==> config.mk <==
export PLATFORM = ihp-sg13g2
export DESIGN_NAME = csr_reg_param
export DESIGN_NICKNAME = d
export VERILOG_FILES = /design/src/rtl/csr_pkg.sv /design/src/rtl/csr_bit_cell.sv /design/src/rtl/csr_reg_param.sv
export SDC_FILE = /design/constraint.sdc
export NUM_CORES = 1
export LEC_CHECK = 0
export ABC_AREA = 1
export BUFFER_PORTS_ARGS = -buffer_cell sg13g2_buf_2
export CAP_MARGIN = 20
export CORE_MARGIN = 20
export CORE_UTILIZATION = 50
export DETAILED_ROUTE_END_ITERATION = 12
export PLACE_DENSITY = 0.85
export SLEW_MARGIN = 20
export SYNTH_ARGS = -nofsm -noshare
export SYNTH_HDL_FRONTEND = slang
export SYNTH_SLANG_ARGS = --single-unit
==> constraint.sdc <==
create_clock -name clk -period 1.55 [get_ports clk]
set_input_delay 0.31 -clock clk [delete_from_list [all_inputs] [get_ports clk]]
set_output_delay 0.31 -clock clk [all_outputs]
set_load 0.02 [all_outputs]
==> src/rtl/csr_pkg.sv <==
// -----------------------------------------------------------------------------
// csr_pkg
// Shared definitions for the generated CSR register cells:
//   - csr_mode_e        : per-bit access mode
//   - byte_to_bit_mask  : expands byte enables into a per-bit mask
//   - mask_check        : true when every bit belongs to exactly one mode mask
//   - mode_of_bit       : derives the access mode of one bit from the masks
// Functions work on a fixed maximum width so one copy serves every register
// width up to CSR_MAX_W bits.
// -----------------------------------------------------------------------------
package csr_pkg;

    localparam int CSR_MAX_W  = 256;
    localparam int CSR_MAX_BE = CSR_MAX_W / 8;

    typedef enum logic [2:0] {
        RW,
        RO,
        W1C,
        W1S,
        W0C,
        RC,
        RS
    } csr_mode_e;

    function automatic logic [CSR_MAX_W-1:0] byte_to_bit_mask(
        input logic [CSR_MAX_BE-1:0] be
    );
        logic [CSR_MAX_W-1:0] mask;
        for (int i = 0; i < CSR_MAX_W; i++) begin
            mask[i] = be[i / 8];
        end
        return mask;
    endfunction

    function automatic bit mask_check(
        input int                   width,
        input logic [CSR_MAX_W-1:0] rw,
        input logic [CSR_MAX_W-1:0] ro,
        input logic [CSR_MAX_W-1:0] w1c,
        input logic [CSR_MAX_W-1:0] w1s,
        input logic [CSR_MAX_W-1:0] w0c,
        input logic [CSR_MAX_W-1:0] rc,
        input logic [CSR_MAX_W-1:0] rs
    );
        int hits;
        if (width <= 0 || width > CSR_MAX_W || (width % 8) != 0) begin
            return 1'b0;
        end
        for (int i = 0; i < width; i++) begin
            hits = int'(rw[i]) + int'(ro[i]) + int'(w1c[i]) + int'(w1s[i])
                 + int'(w0c[i]) + int'(rc[i]) + int'(rs[i]);
            if (hits != 1) begin
                return 1'b0;
            end
        end
        return 1'b1;
    endfunction

    // RW is the fall-through mode; mask_check guarantees a bit that is in no
    // other mask is in RW_MASK.
    function automatic csr_mode_e mode_of_bit(
        input int                   idx,
        input logic [CSR_MAX_W-1:0] ro,
        input logic [CSR_MAX_W-1:0] w1c,
        input logic [CSR_MAX_W-1:0] w1s,
        input logic [CSR_MAX_W-1:0] w0c,
        input logic [CSR_MAX_W-1:0] rc,
        input logic [CSR_MAX_W-1:0] rs
    );
        if (ro[idx])  return RO;
        if (w1c[idx]) return W1C;
        if (w1s[idx]) return W1S;
        if (w0c[idx]) return W0C;
        if (rc[idx])  return RC;
        if (rs[idx])  return RS;
        return RW;
    endfunction

endpackage

==> src/rtl/csr_bit_cell.sv <==
// -----------------------------------------------------------------------------
// csr_bit_cell
// One bit of a CSR register: live flop, optional shadow flop (RW + shadow
// only) and the per-mode next-value mux.
// Ports:
//   clk, rst      clock, synchronous active-high reset
//   sw            software write to this bit (wr_en & byte enable)
//   wr_bit        software write data bit
//   rd_en         software read strobe (read side effects)
//   hw_we, hw_bit hardware write enable / data for this bit
//   commit        shadow-to-live transfer (shadowed RW only)
//   live_q        current live value
//   live_next     value live_q takes at the next edge (absent reset)
//   shadow_next   value the shadow takes at the next edge; equals live_next
//                 for cells without a shadow so it never shows as pending
// -----------------------------------------------------------------------------
module csr_bit_cell
    import csr_pkg::*;
#(
    parameter csr_mode_e MODE      = RW,
    parameter logic      RST_BIT   = 1'b0,
    parameter bit        SHADOW_EN = 1'b0
) (
    input  logic clk,
    input  logic rst,
    input  logic sw,
    input  logic wr_bit,
    input  logic rd_en,
    input  logic hw_we,
    input  logic hw_bit,
    input  logic commit,
    output logic live_q,
    output logic live_next,
    output logic shadow_next
);

    logic shadow_q;
    logic shadow_wr;

    assign shadow_wr = sw ? wr_bit : shadow_q;

    // NOTE: every output of this always_comb gets a default first, so no path
    // leaves it unassigned and no latch is inferred.
    always_comb begin
        live_next = live_q;
        case (MODE)
            RW: begin
                if (SHADOW_EN) begin
                    // Commit carries the freshly written value when a write
                    // lands in the same cycle.
                    if (commit)     live_next = shadow_wr;
                    else if (hw_we) live_next = hw_bit;
                end else begin
                    if (sw)         live_next = wr_bit;
                    else if (hw_we) live_next = hw_bit;
                end
            end
            RO:  if (hw_we) live_next = hw_bit;
            // Event bits: hardware wins so a set coinciding with a clear is
            // not lost.
            W1C: if (hw_we) live_next = hw_bit; else if (sw && wr_bit)  live_next = 1'b0;
            W1S: if (hw_we) live_next = hw_bit; else if (sw && wr_bit)  live_next = 1'b1;
            W0C: if (hw_we) live_next = hw_bit; else if (sw && !wr_bit) live_next = 1'b0;
            RC:  if (hw_we) live_next = hw_bit; else if (rd_en)         live_next = 1'b0;
            RS:  if (hw_we) live_next = hw_bit; else if (rd_en)         live_next = 1'b1;
            default: live_next = live_q;
        endcase
    end

    // NOTE: state registers use non-blocking assignments so every flop
    // samples the pre-edge values regardless of process ordering.
    always_ff @(posedge clk) begin
        if (rst) live_q <= RST_BIT;
        else     live_q <= live_next;
    end

    if (MODE == RW && SHADOW_EN) begin : g_shadow
        always_ff @(posedge clk) begin
            if (rst) shadow_q <= RST_BIT;
            else     shadow_q <= shadow_wr;
        end
        assign shadow_next = shadow_wr;
    end else begin : g_no_shadow
        assign shadow_q    = 1'b0;
        assign shadow_next = live_next;
    end

    // Inputs that only some modes consume.
    logic unused_inputs;
    assign unused_inputs = ^{commit, rd_en, wr_bit, sw, shadow_wr};

endmodule

==> src/rtl/csr_reg_param.sv <==
// -----------------------------------------------------------------------------
// csr_reg_param
// Generic single CSR register with per-bit access modes, byte-enabled
// software writes, per-bit hardware updates, read side effects, optional
// shadow/commit double-buffering and a registered change pulse.
// Ports:
//   clk, rst     clock, synchronous active-high reset
//   wr_en        software write strobe
//   wr_be        byte enables for the write
//   wr_data      software write data
//   rd_en        software read strobe (triggers RC/RS side effects)
//   rd_data      combinational read data = live value (pre-side-effect)
//   hw_we        per-bit hardware write enable
//   hw_data      hardware write data
//   commit       shadow-to-live transfer; ignored without shadowing
//   reg_o        live register value
//   pending_o    shadow RW bits differ from live RW bits (registered)
//   chg_o        one-cycle pulse aligned with any live change
// -----------------------------------------------------------------------------
module csr_reg_param
    import csr_pkg::*;
#(
    parameter int                DATA_W    = 32,
    parameter logic [DATA_W-1:0] RST_VAL   = '0,
    parameter logic [DATA_W-1:0] RW_MASK   = '1,
    parameter logic [DATA_W-1:0] RO_MASK   = '0,
    parameter logic [DATA_W-1:0] W1C_MASK  = '0,
    parameter logic [DATA_W-1:0] W1S_MASK  = '0,
    parameter logic [DATA_W-1:0] W0C_MASK  = '0,
    parameter logic [DATA_W-1:0] RC_MASK   = '0,
    parameter logic [DATA_W-1:0] RS_MASK   = '0,
    parameter int                SHADOW_EN = 0
) (
    input  logic                clk,
    input  logic                rst,
    input  logic                wr_en,
    input  logic [DATA_W/8-1:0] wr_be,
    input  logic [DATA_W-1:0]   wr_data,
    input  logic                rd_en,
    output logic [DATA_W-1:0]   rd_data,
    input  logic [DATA_W-1:0]   hw_we,
    input  logic [DATA_W-1:0]   hw_data,
    input  logic                commit,
    output logic [DATA_W-1:0]   reg_o,
    output logic                pending_o,
    output logic                chg_o
);

    localparam logic [CSR_MAX_W-1:0] RW_X  = CSR_MAX_W'(RW_MASK);
    localparam logic [CSR_MAX_W-1:0] RO_X  = CSR_MAX_W'(RO_MASK);
    localparam logic [CSR_MAX_W-1:0] W1C_X = CSR_MAX_W'(W1C_MASK);
    localparam logic [CSR_MAX_W-1:0] W1S_X = CSR_MAX_W'(W1S_MASK);
    localparam logic [CSR_MAX_W-1:0] W0C_X = CSR_MAX_W'(W0C_MASK);
    localparam logic [CSR_MAX_W-1:0] RC_X  = CSR_MAX_W'(RC_MASK);
    localparam logic [CSR_MAX_W-1:0] RS_X  = CSR_MAX_W'(RS_MASK);

    if (!mask_check(DATA_W, RW_X, RO_X, W1C_X, W1S_X, W0C_X, RC_X, RS_X)) begin : g_bad_masks
        $error("csr_reg_param: DATA_W not a multiple of 8, or access masks overlap / leave bits uncovered");
    end

    logic [CSR_MAX_W-1:0] be_full;
    logic [DATA_W-1:0]    sw;
    logic [DATA_W-1:0]    live_q;
    logic [DATA_W-1:0]    live_next;
    logic [DATA_W-1:0]    shadow_next;
    logic                 chg_q;
    logic                 pending_q;

    assign be_full = byte_to_bit_mask(CSR_MAX_BE'(wr_be));
    assign sw      = {DATA_W{wr_en}} & be_full[DATA_W-1:0];

    if (DATA_W < CSR_MAX_W) begin : g_be_pad
        // Expansion bits beyond DATA_W have no consumer.
        logic unused_be_hi;
        assign unused_be_hi = ^be_full[CSR_MAX_W-1:DATA_W];
    end

    for (genvar i = 0; i < DATA_W; i++) begin : g_bit
        csr_bit_cell #(
            .MODE      (mode_of_bit(i, RO_X, W1C_X, W1S_X, W0C_X, RC_X, RS_X)),
            .RST_BIT   (RST_VAL[i]),
            .SHADOW_EN (SHADOW_EN != 0)
        ) u_cell (
            .clk         (clk),
            .rst         (rst),
            .sw          (sw[i]),
            .wr_bit      (wr_data[i]),
            .rd_en       (rd_en),
            .hw_we       (hw_we[i]),
            .hw_bit      (hw_data[i]),
            .commit      (commit),
            .live_q      (live_q[i]),
            .live_next   (live_next[i]),
            .shadow_next (shadow_next[i])
        );
    end

    // Both flags are computed from next-state values so they line up with
    // the edge that updates reg_o.
    always_ff @(posedge clk) begin
        if (rst) begin
            chg_q     <= 1'b0;
            pending_q <= 1'b0;
        end else begin
            chg_q     <= (live_next != live_q);
            pending_q <= (SHADOW_EN != 0) && (|((shadow_next ^ live_next) & RW_MASK));
        end
    end

    assign rd_data   = live_q;
    assign reg_o     = live_q;
    assign chg_o     = chg_q;
    assign pending_o = pending_q;

endmodule

==> ihp-sg13g2_excerpts/config.mk <==
# Excerpt of ihp-sg13g2/config.mk
# A value set with ?= is a default, which the design's own settings replace.
export DONT_USE_CELLS += \
sg13g2_lgcp_1 \
sg13g2_sighold \
sg13g2_slgcp_1 \
sg13g2_dfrbp_2
export MIN_ROUTING_LAYER    ?= Metal2
export MAX_ROUTING_LAYER    ?= Metal5
==> ihp-sg13g2_excerpts/tech.lef <==
# Excerpt of ihp-sg13g2/lef/sg13g2_tech.lef
LAYER Metal2
  TYPE ROUTING ;
  DIRECTION VERTICAL ;
  PITCH 0.48 ;
  WIDTH 0.20 ;
END Metal2
LAYER Metal3
  TYPE ROUTING ;
  DIRECTION HORIZONTAL ;
  PITCH 0.42 ;
  WIDTH 0.20 ;
END Metal3
LAYER Metal4
  TYPE ROUTING ;
  DIRECTION VERTICAL ;
  PITCH 0.48 ;
  WIDTH 0.20 ;
END Metal4
LAYER Metal5
  TYPE ROUTING ;
  DIRECTION HORIZONTAL ;
  PITCH 0.42 ;
  WIDTH 0.20 ;
END Metal5
# Excerpt of ihp-sg13g2/lef/sg13g2_stdcell.lef
SITE CoreSite
  CLASS CORE ;
  SIZE 0.48 BY 3.78 ;
END CoreSite
==> ihp-sg13g2_excerpts/setRC.tcl <==
# Excerpt of ihp-sg13g2/setRC.tcl
# Resistance in kohm and capacitance in pF, per um of wire. Final timing uses extracted values instead.
set_layer_rc -layer Metal2 -resistance 2.53519E-03 -capacitance 1.69121E-04
set_layer_rc -layer Metal3 -resistance 1.54329E-03 -capacitance 1.82832E-04
set_layer_rc -layer Metal4 -resistance 6.31424E-04 -capacitance 1.66454E-04
set_layer_rc -layer Metal5 -resistance 6.84051E-04 -capacitance 8.57431E-05
set_wire_rc -signal -resistance 2.07259E-03 -capacitance 1.73072E-04
set_wire_rc -clock -resistance 2.48603E-03 -capacitance 1.44812E-04
==> ihp-sg13g2_excerpts/cells.lib <==
/* Parts of the Liberty data used for synthesis and timing (excerpt, values as in the source).
   Cells: for some kinds of gate, the type with the most total area after synthesis of run 1. Some
   cells of the worst setup path after synthesis of run 1 are included. Some of that path's arcs
   have their delay table, in full. Other cells, attributes and tables are omitted. */
/* ihp-sg13g2/lib/sg13g2_stdcell_typ_1p20V_25C.lib */
library (sg13g2_stdcell_typ_1p20V_25C) {
  delay_model : table_lookup;
  capacitive_load_unit (1,pf);
  leakage_power_unit : "1pW";
  time_unit : "1ns";
  voltage_unit : "1V";
  nom_temperature : 25;
  nom_voltage : 1.2;
  operating_conditions (sg13g2_stdcell_typ_1p20V_25C) {
    process : 1;
    temperature : 25;
    voltage : 1.2;
  }
  lu_table_template (TIMING_DELAY_7x7ds1) {
    variable_1 : input_net_transition;
    variable_2 : total_output_net_capacitance;
  }
  cell (sg13g2_a21oi_2) {
    area : 14.5152;
    pin (Y) {
      direction : "output";
      function : "!((A1*A2)+B1)";
      timing () {
        related_pin : "A1";
        timing_sense : negative_unate;
        timing_type : combinational;
        cell_fall (TIMING_DELAY_7x7ds1) {
          index_1 ("0.0186, 0.0966, 0.174, 0.3294, 0.6408, 1.263, 2.5074");
          index_2 ("0.001, 0.0468, 0.078, 0.1296, 0.216, 0.36, 0.6");
          values ( \
            "0.0360945, 0.133629, 0.197825, 0.303535, 0.480483, 0.774502, 1.26474", \
            "0.0637239, 0.17566, 0.240317, 0.346135, 0.522742, 0.817585, 1.30751", \
            "0.0806653, 0.212489, 0.280869, 0.38807, 0.564745, 0.85905, 1.34941", \
            "0.103948, 0.270867, 0.350547, 0.467041, 0.647822, 0.942339, 1.43191", \
            "0.136403, 0.357858, 0.45845, 0.598073, 0.801582, 1.10925, 1.60085", \
            "0.179835, 0.48178, 0.614215, 0.795996, 1.04603, 1.40259, 1.93011", \
            "0.237309, 0.647697, 0.831107, 1.07427, 1.40553, 1.85557, 2.48591" \
          );
        }
      }
    }
    pin (A1) {
      direction : "input";
      capacitance : 0.00581304;
    }
    pin (A2) {
      direction : "input";
      capacitance : 0.00608028;
    }
    pin (B1) {
      direction : "input";
      capacitance : 0.00564011;
    }
  }
  cell (sg13g2_buf_1) {
    area : 7.2576;
    cell_leakage_power : 110.317;
    pin (X) {
      direction : "output";
      function : "A";
    }
    pin (A) {
      direction : "input";
      capacitance : 0.00226339;
    }
  }
  cell (sg13g2_dfrbpq_1) {
    area : 48.9888;
    cell_leakage_power : 510.516;
    pin (Q) {
      direction : "output";
      function : "IQ";
    }
    pin (CLK) {
      direction : "input";
      capacitance : 0.00276968;
    }
    pin (D) {
      direction : "input";
      capacitance : 0.00141962;
    }
    pin (RESET_B) {
      direction : "input";
      capacitance : 0.00508666;
    }
    ff (IQ,IQN) {
      clear : "RESET_B'";
      clocked_on : "CLK";
      next_state : "D";
    }
  }
  cell (sg13g2_nand2_1) {
    area : 7.2576;
    cell_leakage_power : 81.2456;
    pin (Y) {
      direction : "output";
      function : "!(A*B)";
    }
    pin (A) {
      direction : "input";
      capacitance : 0.00288593;
    }
    pin (B) {
      direction : "input";
      capacitance : 0.00297812;
    }
  }
  cell (sg13g2_nand2_2) {
    area : 10.8864;
    pin (Y) {
      direction : "output";
      function : "!(A*B)";
      timing () {
        related_pin : "A";
        timing_sense : negative_unate;
        timing_type : combinational;
        cell_fall (TIMING_DELAY_7x7ds1) {
          index_1 ("0.0186, 0.0966, 0.174, 0.3294, 0.6408, 1.263, 2.5074");
          index_2 ("0.001, 0.0468, 0.078, 0.1296, 0.216, 0.36, 0.6");
          values ( \
            "0.027759, 0.128487, 0.194985, 0.3049, 0.488909, 0.795165, 1.30555", \
            "0.0486642, 0.169885, 0.237191, 0.347275, 0.531201, 0.837848, 1.34838", \
            "0.0604594, 0.205843, 0.277278, 0.388975, 0.572965, 0.879277, 1.39052", \
            "0.0763355, 0.262417, 0.345925, 0.467489, 0.655471, 0.962134, 1.4726", \
            "0.099341, 0.346731, 0.452737, 0.598365, 0.809961, 1.12933, 1.64114", \
            "0.131764, 0.467953, 0.607116, 0.796369, 1.05556, 1.42464, 1.97195", \
            "0.178595, 0.631576, 0.82412, 1.07624, 1.41814, 1.88283, 2.53313" \
          );
        }
      }
    }
    pin (A) {
      direction : "input";
      capacitance : 0.00559162;
    }
    pin (B) {
      direction : "input";
      capacitance : 0.00571313;
    }
  }
  cell (sg13g2_o21ai_1) {
    area : 9.072;
    pin (Y) {
      direction : "output";
      function : "!((A1+A2)*B1)";
      timing () {
        related_pin : "A2";
        timing_sense : negative_unate;
        timing_type : combinational;
        cell_rise (TIMING_DELAY_7x7ds1) {
          index_1 ("0.0186, 0.0966, 0.174, 0.3294, 0.6408, 1.263, 2.5074");
          index_2 ("0.001, 0.0234, 0.039, 0.0648, 0.108, 0.18, 0.3");
          values ( \
            "0.0584838, 0.216364, 0.323736, 0.501108, 0.797254, 1.29094, 2.11355", \
            "0.0878974, 0.251992, 0.359716, 0.537206, 0.834034, 1.32767, 2.1505", \
            "0.108542, 0.286795, 0.394957, 0.572486, 0.869307, 1.3633, 2.186", \
            "0.138326, 0.351492, 0.466028, 0.646014, 0.942668, 1.43697, 2.25916", \
            "0.182284, 0.454787, 0.590403, 0.787454, 1.09313, 1.58775, 2.4096", \
            "0.246029, 0.602823, 0.773941, 1.01491, 1.36082, 1.8818, 2.7062", \
            "0.341258, 0.812032, 1.03885, 1.34698, 1.78162, 2.39048, 3.28783" \
          );
        }
      }
    }
    pin (A1) {
      direction : "input";
      capacitance : 0.00337155;
    }
    pin (A2) {
      direction : "input";
      capacitance : 0.0033406;
    }
    pin (B1) {
      direction : "input";
      capacitance : 0.00320963;
    }
  }
}
# The excerpt's cells in the synthesized netlist of run 1
[synth_cells_by_type] lib_cell="dfrbpq_1" count=33 area_um2=1616.6
[synth_cells_by_type] lib_cell="nand2_1" count=101 area_um2=733.0
[synth_cells_by_type] lib_cell="buf_1" count=67 area_um2=486.3
[synth_cells_by_type] lib_cell="nand2_2" count=33 area_um2=359.3
[synth_cells_by_type] lib_cell="a21oi_2" count=1 area_um2=14.5
[synth_cells_by_type] lib_cell="o21ai_1" count=1 area_um2=9.1
[synth_cells_by_type] lib_cell="types not in the excerpt (15)" count=244 area_um2=2182.7
[synth_cells_by_type] lib_cell="all cells" count=480 area_um2=5401.5

# Worst setup path after synthesis of run 1, arc by arc
# Ideal clock, no wire load.
[synth_path_start] path_kind="input -> register" input_arrival_ns=0.3100
[synth_path_arcs] lib_cell="nand2_2" pins="B -> Y" edge_in_out="fall -> rise" input_transition_ns=0.0000 fanout=2 load_cap_pF=0.0145 cell_delay_ns=0.0369
[synth_path_arcs] lib_cell="buf_8" pins="A -> X" edge_in_out="rise -> rise" input_transition_ns=0.0391 fanout=10 load_cap_pF=0.0359 cell_delay_ns=0.0795
[synth_path_arcs] lib_cell="nand2_2" pins="A -> Y" edge_in_out="rise -> fall" input_transition_ns=0.0321 fanout=1 load_cap_pF=0.0032 cell_delay_ns=0.0363
[synth_path_arcs] lib_cell="o21ai_1" pins="A2 -> Y" edge_in_out="fall -> rise" input_transition_ns=0.0250 fanout=2 load_cap_pF=0.0081 cell_delay_ns=0.1111
[synth_path_arcs] lib_cell="xnor2_1" pins="B -> Y" edge_in_out="rise -> rise" input_transition_ns=0.1160 fanout=1 load_cap_pF=0.0029 cell_delay_ns=0.1116
[synth_path_arcs] lib_cell="nand2_1" pins="A -> Y" edge_in_out="rise -> fall" input_transition_ns=0.0705 fanout=1 load_cap_pF=0.0055 cell_delay_ns=0.0665
[synth_path_arcs] lib_cell="nor2_2" pins="B -> Y" edge_in_out="fall -> rise" input_transition_ns=0.0521 fanout=1 load_cap_pF=0.0057 cell_delay_ns=0.0554
[synth_path_arcs] lib_cell="nand2_2" pins="A -> Y" edge_in_out="rise -> fall" input_transition_ns=0.0474 fanout=1 load_cap_pF=0.0055 cell_delay_ns=0.0460
[synth_path_arcs] lib_cell="nor2_2" pins="B -> Y" edge_in_out="fall -> rise" input_transition_ns=0.0342 fanout=1 load_cap_pF=0.0058 cell_delay_ns=0.0502
[synth_path_arcs] lib_cell="a21oi_2" pins="A1 -> Y" edge_in_out="rise -> fall" input_transition_ns=0.0445 fanout=1 load_cap_pF=0.0014 cell_delay_ns=0.0462
[synth_capture] arrival_ns=0.9497 required_ns=1.4288 path_slack_ns=0.4791

==> qor.json, run 1 <==
{
  "outcome": {"value": "finished, final reports clean"},
  "worst_slew_pin_slew": {"value": 0.183, "unit": "ns"},
  "placeableCoreArea": {"value": 10200, "unit": "sq um"},
  "cts_tree": {"value": "built"},
  "synthDominantCellAreaShare": {"value": 29.9, "unit": "%"},
  "ant_nets": {"value": 0},
  "clock_skews": {"value": 0.00506, "unit": "ns"},
  "tap-cell-count": {"value": 0},
  "post_detailed_routing_wire_length": {"value": 13.6, "unit": "mm"},
  "grt_antenna_before_repair": {"value": 0},
  "required": {"value": 1.65, "unit": "ns"},
  "critPathKind": {"value": "in -> reg"},
  "rr_worst_depth": {"value": 11},
  "cts_hold_buffers": {"value": 0},
  "cell_accounting_for_the_most_synthesized_area": {"value": "sg13g2_dfrbpq_1"},
  "ys_seq_elements": {"value": 33},
  "power_frac_seq": {"value": 54.4, "unit": "%"},
  "grt_overflow": {"value": 0},
  "whs": {"value": 0.252, "unit": "ns"},
  "numCtsBuffers": {"value": 9},
  "drt-wirelength-per-cell": {"value": 21.4, "unit": "um"},
  "comb_power_share": {"value": 26.2, "unit": "%"},
  "clockBufferDepth": {"value": 2},
  "synthesized_area_divided_by_synthesized_cell_count": {"value": 11.3, "unit": "sq um"},
  "worst_hold_path_type": {"value": "in -> reg"},
  "cts.sinks": {"value": 33},
  "timing.final.max_slew_violations": {"value": 0},
  "synth_top_cells_by_area": {"value": "sg13g2_dfrbpq_1 30%, sg13g2_nand2_1 14%, sg13g2_buf_1 9.0%"},
  "total_switching_power": {"value": 607, "unit": "uW"},
  "max_rail_drop_vdd": {"value": 7.32, "unit": "mV"},
  "final_critical_period": {"value": 1.19, "unit": "ns"},
  "cts_repair_resize_count": {"value": 0},
  "summed_negative_setup_slack_over_all_endpoints": {"value": 0, "unit": "ns"},
  "cts_max_level": {"value": 3},
  "avgViaCountPerCell": {"value": 4.79},
  "area_growth_syn_to_layout": {"value": 26.5, "unit": "%"},
  "via_count": {"value": 3033},
  "worstSetupEndpointType": {"value": "flop"},
  "die_height": {"value": 144, "unit": "um"},
  "grt_max_degree": {"value": 9},
  "clock_tree.root_cell": {"value": "sg13g2_buf_4"},
  "grt_pass1_wl": {"value": 20.1, "unit": "mm"},
  "path_clk_slew": {"value": 0.04, "unit": "ns"},
  "max_freq": {"value": 839, "unit": "MHz"},
  "timing.slew.headroom": {"value": 92.7, "unit": "%"},
  "yosys.cell_types.count": {"value": 21},
  "setup_viol": {"value": 0},
  "ant_cells": {"value": 0},
  "rsz0062_at_grt": {"value": "no"},
  "area_taken_by_flip_flops_and_latches": {"value": 1620, "unit": "sq um"},
  "gr-usage-all-layers": {"value": 8.87, "unit": "%"},
  "p_int": {"value": 1.72, "unit": "mW"},
  "total_leakage_power": {"value": 243, "unit": "nW"},
  "floorplan.initialDensity": {"value": 53.0, "unit": "%"},
  "power.switching_fraction": {"value": 26.1, "unit": "%"},
  "period_share": {"value": 76.9, "unit": "%"},
  "synth.yosys.seq_area_share": {"value": 29.9, "unit": "%"},
  "drc": {"value": 0},
  "postLayoutSetupSlackWorst": {"value": 0.357, "unit": "ns"},
  "finalPower": {"value": 2.32, "unit": "mW"},
  "synth.cell_area": {"value": 5400, "unit": "sq um"},
  "maxCapViolations": {"value": 0},
  "clk_latency": {"value": 0.22, "unit": "ns"},
  "cts_setup_buffers": {"value": 0},
  "dieArea": {"value": 20700, "unit": "sq um"},
  "fp-row-count": {"value": 26},
  "critPathLaunchType": {"value": "input port"},
  "power_density": {"value": 340, "unit": "nW/um^2"},
  "detail_route.first_pass.iterations": {"value": 4},
  "syn-instance-count": {"value": 480},
  "dr.first_iter.drc_count": {"value": 192},
  "power.share.clock": {"value": 19.4, "unit": "%"},
  "number_of_global_route_vias_before_repair": {"value": 3045},
  "cp_max_fanout": {"value": 8},
  "boundaryPins": {"value": 171},
  "drv_fanout": {"value": 0},
  "dp_hpwl": {"value": 11.9, "unit": "mm"},
  "place_congestion": {"value": 0.585},
  "cp.arrival": {"value": 1.30, "unit": "ns"},
  "multi_input_area": {"value": 2920, "unit": "sq um"},
  "layout.cells.most_common": {"value": "sg13g2_buf_2"},
  "timing.hold.worst_path_depth": {"value": 2},
  "yosys_warnings": {"value": 1},
  "numPortBuffers": {"value": 167},
  "fillCellCount": {"value": 595},
  "layout_common_cells": {"value": "170 x sg13g2_buf_2, 101 x sg13g2_nand2_1, 53 x sg13g2_nor2_1"},
  "timing.final.hold_violations": {"value": 0},
  "final_nets": {"value": 733},
  "drive_gt1_share": {"value": 41.1, "unit": "%"},
  "die_x": {"value": 144, "unit": "um"},
  "detailedPlace.worstSlack": {"value": 0.112, "unit": "ns"}
}
==> critical path, cell delays in order <==
cell and delay (ns):
sg13g2_buf_2 0.09, sg13g2_nand2_2 0.15, sg13g2_inv_2 0.15, sg13g2_nand2b_1 0.10
sg13g2_nand2_1 0.07, sg13g2_nand2b_1 0.07, sg13g2_nand2_1 0.05, sg13g2_nand2_2 0.06
sg13g2_nor2_2 0.07, sg13g2_nand2_2 0.06, sg13g2_nor2_2 0.06, sg13g2_a21oi_2 0.06
==> metrics by stage <==
step	instances	cell area, sq um	util [%]
finish	633	6830	67.1
global route	633	6830	67.1
CTS	633	6830	67.1
detailed placement	617	6660	65.4
global placement	617	6660	65.4
floorplan	512	5630	-
==> cell type report <==
cell class,count,area share (%)
inverter,46,4.09
clock inverter,7,0.558
timing repair buffer,176,23.4
multi-input combinational,328,42.7
clock buffer,9,1.91
tie,34,3.61
sequential,33,23.7
==> state kept, by name, summed over array words and instances, names as in the netlist <==
signal and flops:
chg_o 1, g_bit.u_cell.live_q 32
==> power groups by stage <==
stage	Combinational, mW	Clock (mW)	Sequential (mW)
finish	0.609	0.451	1.26
detailed placement	0.611	0	1.28
global route	0.672	0.491	1.27
global placement	0.594	0	1.27
CTS	0.613	0.463	1.26
floorplan	0.422	0	1.26
==> cells in the mapped netlist <==
library cell and n:
sg13g2_nor3_1 6, sg13g2_a21oi_1 12, sg13g2_nor2_1 53, sg13g2_dfrbpq_1 33
sg13g2_nor2_2 21, sg13g2_inv_1 42, sg13g2_o21ai_1 1, sg13g2_xnor2_1 1
sg13g2_buf_1 67, sg13g2_buf_8 3, sg13g2_nand2_1 101, sg13g2_nand3_1 48
sg13g2_nand2b_1 30, sg13g2_nand2_2 33, sg13g2_buf_4 1, sg13g2_tielo 1
sg13g2_nand2b_2 21, sg13g2_inv_2 2, sg13g2_tiehi 1, sg13g2_a21oi_2 1
sg13g2_inv_8 2
==> per-layer routing <==
layer,part of all wire [%],track usage [%],routed length (um)
Metal2,58,24.7,7820
Metal3,40,12.3,5360
Metal4,2.8,0,380
Metal5,0,0,0
==> final timing paths <==
kind                                  end                    start  slack, ns
setup reg to reg                    chg_o  g_bit[25].u_cell.live_q       0.56
setup / recovery                    chg_o                    wr_en       0.36
hold reg to reg   g_bit[25].u_cell.live_q  g_bit[25].u_cell.live_q       0.46
hold / removal     g_bit[3].u_cell.live_q                      rst       0.25
==> logic make-up (layout without fill, tap and decap cells) <==
kind of cell	count (synthesis)	in the layout	share of synthesized area (%)
AND/OR/NAND/NOR	313	313	51.3
other	2	34	0.269
XOR/XNOR	1	1	0.269
buffers and inverters	117	238	15.8
AO/OA/AOI/OAI	14	14	2.45
flip-flops	33	33	29.9
Power figures use the tool's default switching activity.
==> inputs of run 2 (changes only) <==
--- a/config.mk
+++ b/config.mk
@@ -5,13 +5,13 @@
 export SDC_FILE = /design/constraint.sdc
 export NUM_CORES = 1
 export LEC_CHECK = 0
-export ABC_AREA = 1
+export ABC_AREA = 0
 export BUFFER_PORTS_ARGS = -buffer_cell sg13g2_buf_2
 export CAP_MARGIN = 20
 export CORE_MARGIN = 20
-export CORE_UTILIZATION = 50
+export CORE_UTILIZATION = 45
 export DETAILED_ROUTE_END_ITERATION = 12
-export PLACE_DENSITY = 0.85
+export PLACE_DENSITY = 0.79
 export SLEW_MARGIN = 20
 export SYNTH_ARGS = -nofsm -noshare
 export SYNTH_HDL_FRONTEND = slang
==> constraint.sdc (replaced) <==
create_clock -name clk -period 1 [get_ports clk]
set_input_delay 0.2 -clock clk [delete_from_list [all_inputs] [get_ports clk]]
set_output_delay 0.2 -clock clk [all_outputs]
set_load 0.02 [all_outputs]
==> run 2 against run 1 <==
The flow now finishes with violations (negative setup slack). Wire length increased by 30%. Synthesized cell count decreased by 4.4%. Sequential power increased by 56%. Setup slack lost 0.50 ns. Clock skew down 0.0017 ns. Largest cell class unchanged. Critical path depth fell by 2. Combinational power grew 77%. Area after synthesis grew 5.6%.
==> qor.json, run 2 <==
{
  "timing.final.hold_violations": {"value": 0, "change": "unchanged"},
  "p_int": {"value": 2.74, "unit": "mW", "change": "+60%"},
  "yosys_warnings": {"value": 1, "change": "unchanged"},
  "yosys.cell_count.top_type": {"value": "sg13g2_buf_1"},
  "power_frac_seq": {"value": 51.9, "unit": "%", "change": "-2.5 points"},
  "period_share": {"value": 115, "unit": "%"},
  "die_x": {"value": 153, "unit": "um", "change": "+6.0%"},
  "critical_path.cell_chain": {"value": "buf_16 -> buf_16 -> nand2_2 -> buf_8 -> nand3b_1 -> nand3b_1 -> a221oi_1 -> nand4_1 -> nor4_2 -> a21oi_1"},
  "cts_tree": {"value": "built"},
  "grt_antenna_before_repair": {"value": 0, "change": "unchanged"},
  "dp_hpwl": {"value": 15.0, "unit": "mm", "change": "+26%"},
  "place_congestion": {"value": 0.613, "change": "+4.8%"},
  "numPortBuffers": {"value": 167, "change": "unchanged"},
  "ant_nets": {"value": 0, "change": "unchanged"},
  "path_clk_slew": {"value": 0.05, "unit": "ns", "change": "about the same"},
  "placeableCoreArea": {"value": 12300, "unit": "sq um", "change": "+21%"},
  "timing.final.max_slew_violations": {"value": 0, "change": "unchanged"},
  "worst_slew_pin_slew": {"value": 0.203, "unit": "ns", "change": "+0.0197 ns"},
  "synth_top_cells_by_area": {"value": "sg13g2_dfrbpq_1 28%, sg13g2_buf_1 9.0%, sg13g2_a21oi_1 8.1%"},
  "tap-cell-count": {"value": 0, "change": "unchanged"},
  "cts_hold_buffers": {"value": 0, "change": "unchanged"},
  "failed_checks": {"value": "negative setup slack"},
  "timing.critical_path.slowest_stage_cell": {"value": "sg13g2_a221oi_1"},
  "post_dp_cell_area": {"value": 7650, "unit": "sq um", "change": "+15%"},
  "largest_register_ffs": {"value": 32, "change": "unchanged"},
  "cp.arrival": {"value": 1.25, "unit": "ns", "change": "-0.05 ns"},
  "area_growth_syn_to_layout": {"value": 39.3, "unit": "%"},
  "instances_no_fill": {"value": 710, "change": "+12%"},
  "timing.hold.worst_path_depth": {"value": 2, "change": "unchanged"},
  "power.share.clock": {"value": 19.6, "unit": "%", "change": "+0.2 points"},
  "gr-usage-all-layers": {"value": 9.94, "unit": "%", "change": "+1.1 points"},
  "synth.yosys.seq_area_share": {"value": 28.3, "unit": "%", "change": "-1.6 points"},
  "number_of_global_route_vias_before_repair": {"value": 3993, "change": "+31%"},
  "total_switching_power": {"value": 1.03, "unit": "mW", "change": "+70%"},
  "max_rail_drop_vdd": {"value": 5.93, "unit": "mV", "change": "-19%"},
  "avgViaCountPerCell": {"value": 5.56, "change": "+16%"},
  "post_detailed_routing_wire_length": {"value": 17.7, "unit": "mm", "change": "+30%"},
  "grt_max_degree": {"value": 9, "change": "unchanged"},
  "utilization_after_layout": {"value": 64.5, "unit": "%", "change": "-2.6 points"},
  "grt_pass1_wl": {"value": 26.7, "unit": "mm", "change": "+33%"},
  "postLayoutCellArea": {"value": 7940, "unit": "sq um", "change": "+16%"},
  "ys_seq_elements": {"value": 33, "change": "unchanged"},
  "via_count": {"value": 3950, "change": "+30%"},
  "clock_skews": {"value": 0.00334, "unit": "ns", "change": "-0.00173 ns"},
  "drc": {"value": 0, "change": "unchanged"},
  "worstSetupEndpointType": {"value": "flop"},
  "fillCellCount": {"value": 674, "change": "+13%"},
  "final_nets": {"value": 810, "change": "+11%"},
  "ant_cells": {"value": 0, "change": "unchanged"},
  "synth_common_cells": {"value": "71 x sg13g2_buf_1, 51 x sg13g2_a21oi_1, 33 x sg13g2_dfrbpq_1, 32 x sg13g2_nor3_1"},
  "timing.slew.headroom": {"value": 91.9, "unit": "%", "change": "-0.78 points"},
  "critical_path.max_stage_delay": {"value": 0.23, "unit": "ns", "change": "+0.08 ns"},
  "summed_negative_setup_slack_over_all_endpoints": {"value": -0.147, "unit": "ns", "change": "-0.147 ns"},
  "synthesized_area_divided_by_synthesized_cell_count": {"value": 12.4, "unit": "sq um", "change": "+10%"},
  "postLayoutSetupSlackWorst": {"value": -0.147, "unit": "ns", "change": "-0.504 ns"},
  "boundaryPins": {"value": 171, "change": "unchanged"},
  "cts.sinks": {"value": 33, "change": "unchanged"},
  "final_critical_period": {"value": 1.15, "unit": "ns"},
  "floorplan.initialDensity": {"value": 46.3, "unit": "%", "change": "-6.7 points"},
  "clock_tree.root_cell": {"value": "sg13g2_buf_4"},
  "dr.first_iter.drc_count": {"value": 277, "change": "+44%"},
  "critPathLaunchType": {"value": "input port"},
  "detail_route.first_pass.iterations": {"value": 5, "change": "+1"},
  "whs": {"value": 0.191, "unit": "ns", "change": "-0.0607 ns"},
  "die_height": {"value": 153, "unit": "um", "change": "+6.0%"},
  "power_density": {"value": 475, "unit": "nW/um^2", "change": "+40%"},
  "outcome": {"value": "finished with violations"},
  "cp_max_fanout": {"value": 6, "change": "-2"},
  "total_leakage_power": {"value": 319, "unit": "nW", "change": "+31%"},
  "maxCapViolations": {"value": 0, "change": "unchanged"},
  "clk_latency": {"value": 0.22, "unit": "ns", "change": "about the same"},
  "largest_register": {"value": "g_bit.u_cell.live_q"},
  "drt-wirelength-per-cell": {"value": 24.9, "unit": "um", "change": "+16%"},
  "yosys.cell_types.count": {"value": 29, "change": "+38%"},
  "max_freq": {"value": 872, "unit": "MHz"},
  "rsz0062_at_grt": {"value": "yes"},
  "cell_accounting_for_the_most_synthesized_area": {"value": "sg13g2_dfrbpq_1"},
  "comb_power_share": {"value": 28.5, "unit": "%", "change": "+2.3 points"},
  "numCtsBuffers": {"value": 9, "change": "unchanged"},
  "cts_max_level": {"value": 3, "change": "unchanged"},
  "setup_viol": {"value": 1, "change": "+1"},
  "clockBufferDepth": {"value": 2, "change": "unchanged"},
  "grt_overflow": {"value": 0, "change": "unchanged"},
  "synth.cell_area": {"value": 5700, "unit": "sq um", "change": "+5.6%"},
  "synthDominantCellAreaShare": {"value": 28.3, "unit": "%", "change": "-1.6 points"},
  "power.switching_fraction": {"value": 27.3, "unit": "%", "change": "+1.2 points"},
  "synthFlopType": {"value": "sg13g2_dfrbpq_1"},
  "drv_fanout": {"value": 0, "change": "unchanged"},
  "required": {"value": 1.10, "unit": "ns", "change": "-0.55 ns"},
  "worst_hold_path_type": {"value": "in -> reg"},
  "syn-instance-count": {"value": 459, "change": "-4.4%"},
  "dieArea": {"value": 23300, "unit": "sq um", "change": "+12%"},
  "layout.cells.most_common": {"value": "sg13g2_buf_2"},
  "fp-row-count": {"value": 29, "change": "+12%"},
  "regToRegSetupSlack": {"value": -0.05, "unit": "ns", "change": "-0.61 ns"},
  "critPathKind": {"value": "in -> reg"},
  "layout_common_cells": {"value": "173 x sg13g2_buf_2, 109 x sg13g2_buf_1, 48 x sg13g2_a21oi_1"},
  "drive_gt1_share": {"value": 29.6, "unit": "%", "change": "-11 points"},
  "rr_worst_depth": {"value": 5, "change": "-6"},
  "place_inst": {"value": 693, "change": "+12%"}
}
==> run 2: changes by cell type in the layout (fill, tap and decap cells not counted), sizes merged, moves of 10 or more <==
cell,before,now
o21ai,1,18
nand3,48,25
inv,53,15
nor3,6,32
and2,0,10
nor2b,0,27
nand2b,51,23
a221oi,0,31
buf,185,301
a21oi,13,54
nor2,74,33
nand3b,0,28
nand2,134,30
==> run 2: critical path, delay by kind of cell <==
| kind | cells | cell delay [ns] |
|---|---|---|
| buf+inv | 3 | 0.21 |
| simple gates | 5 | 0.52 |
| compound gates | 2 | 0.31 |
==> run 2: repair_timing <==
action / 4_1_cts / 5_1_grt
pin swaps: 9 / 7
cloned: 0 / 0
endpoints found under the setup margin: 1 / 1
gates resized for setup: 10 / 3
setup buffers: 1 / 0
==> run 2: area by class of cell <==
class	count	area [sq um]	area share (%)
sequential	33	1620	20.4
multi-input combinational	327	3250	41.0
clock inverter	7	38.1	0.480
inverter	8	43.5	0.548
clock buffer	9	131	1.64
timing repair buffer	292	2610	32.9
tie	34	247	3.11
==> run 2: path summary, 6_finish.rpt <==
| kind | from | end |
|---|---|---|
| setup reg to reg | g_bit[21].u_cell.live_q | chg_o |
| hold reg to reg | g_bit[9].u_cell.live_q | g_bit[9].u_cell.live_q |
| hold / removal | rst | g_bit[14].u_cell.live_q |
| setup / recovery | wr_en | chg_o |
==> run 2: through the flow <==
stage | setup WS [ns] | power [mW]
floorplan | -0.112 | 2.57
global placement | -0.486 | 2.99
detailed placement | -0.511 | 3.03
CTS | -0.172 | 3.78
global route | -0.200 | 3.95
finish | -0.147 | 3.78
==> run 2: power by group through the flow <==
stage | Combinational, mW | Clock [mW] | Sequential, mW
after floorplan | 0.618 | 0 | 1.95
after global placement | 1.02 | 0 | 1.97
after detailed placement | 1.05 | 0 | 1.98
after CTS | 1.07 | 0.753 | 1.96
after global routing | 1.17 | 0.807 | 1.97
final | 1.08 | 0.740 | 1.96
==> run 2: cell families after synthesis <==
kind of cell	count (synthesis)	share of synthesized area (%)
AND/OR/NAND/NOR	219	35.5
AO/OA/AOI/OAI	105	20.0
buffers and inverters	97	15.0
flip-flops	33	28.3
XOR/XNOR	2	0.509
other	2	0.255
multiplexers	1	0.318
==> run 2: routing by layer <==
| layer | vias to the layer above | wire length (um) | share of wire [%] | global-route usage [%] |
|---|---|---|---|---|
| Metal1 | 2064 | - | - | - |
| Metal2 | 1757 | 9130 | 52 | 25.0 |
| Metal3 | 127 | 7780 | 44 | 15.6 |
| Metal4 | 2 | 757 | 4.3 | 0.235 |
| Metal5 | - | 3 | 0.017 | 0 |
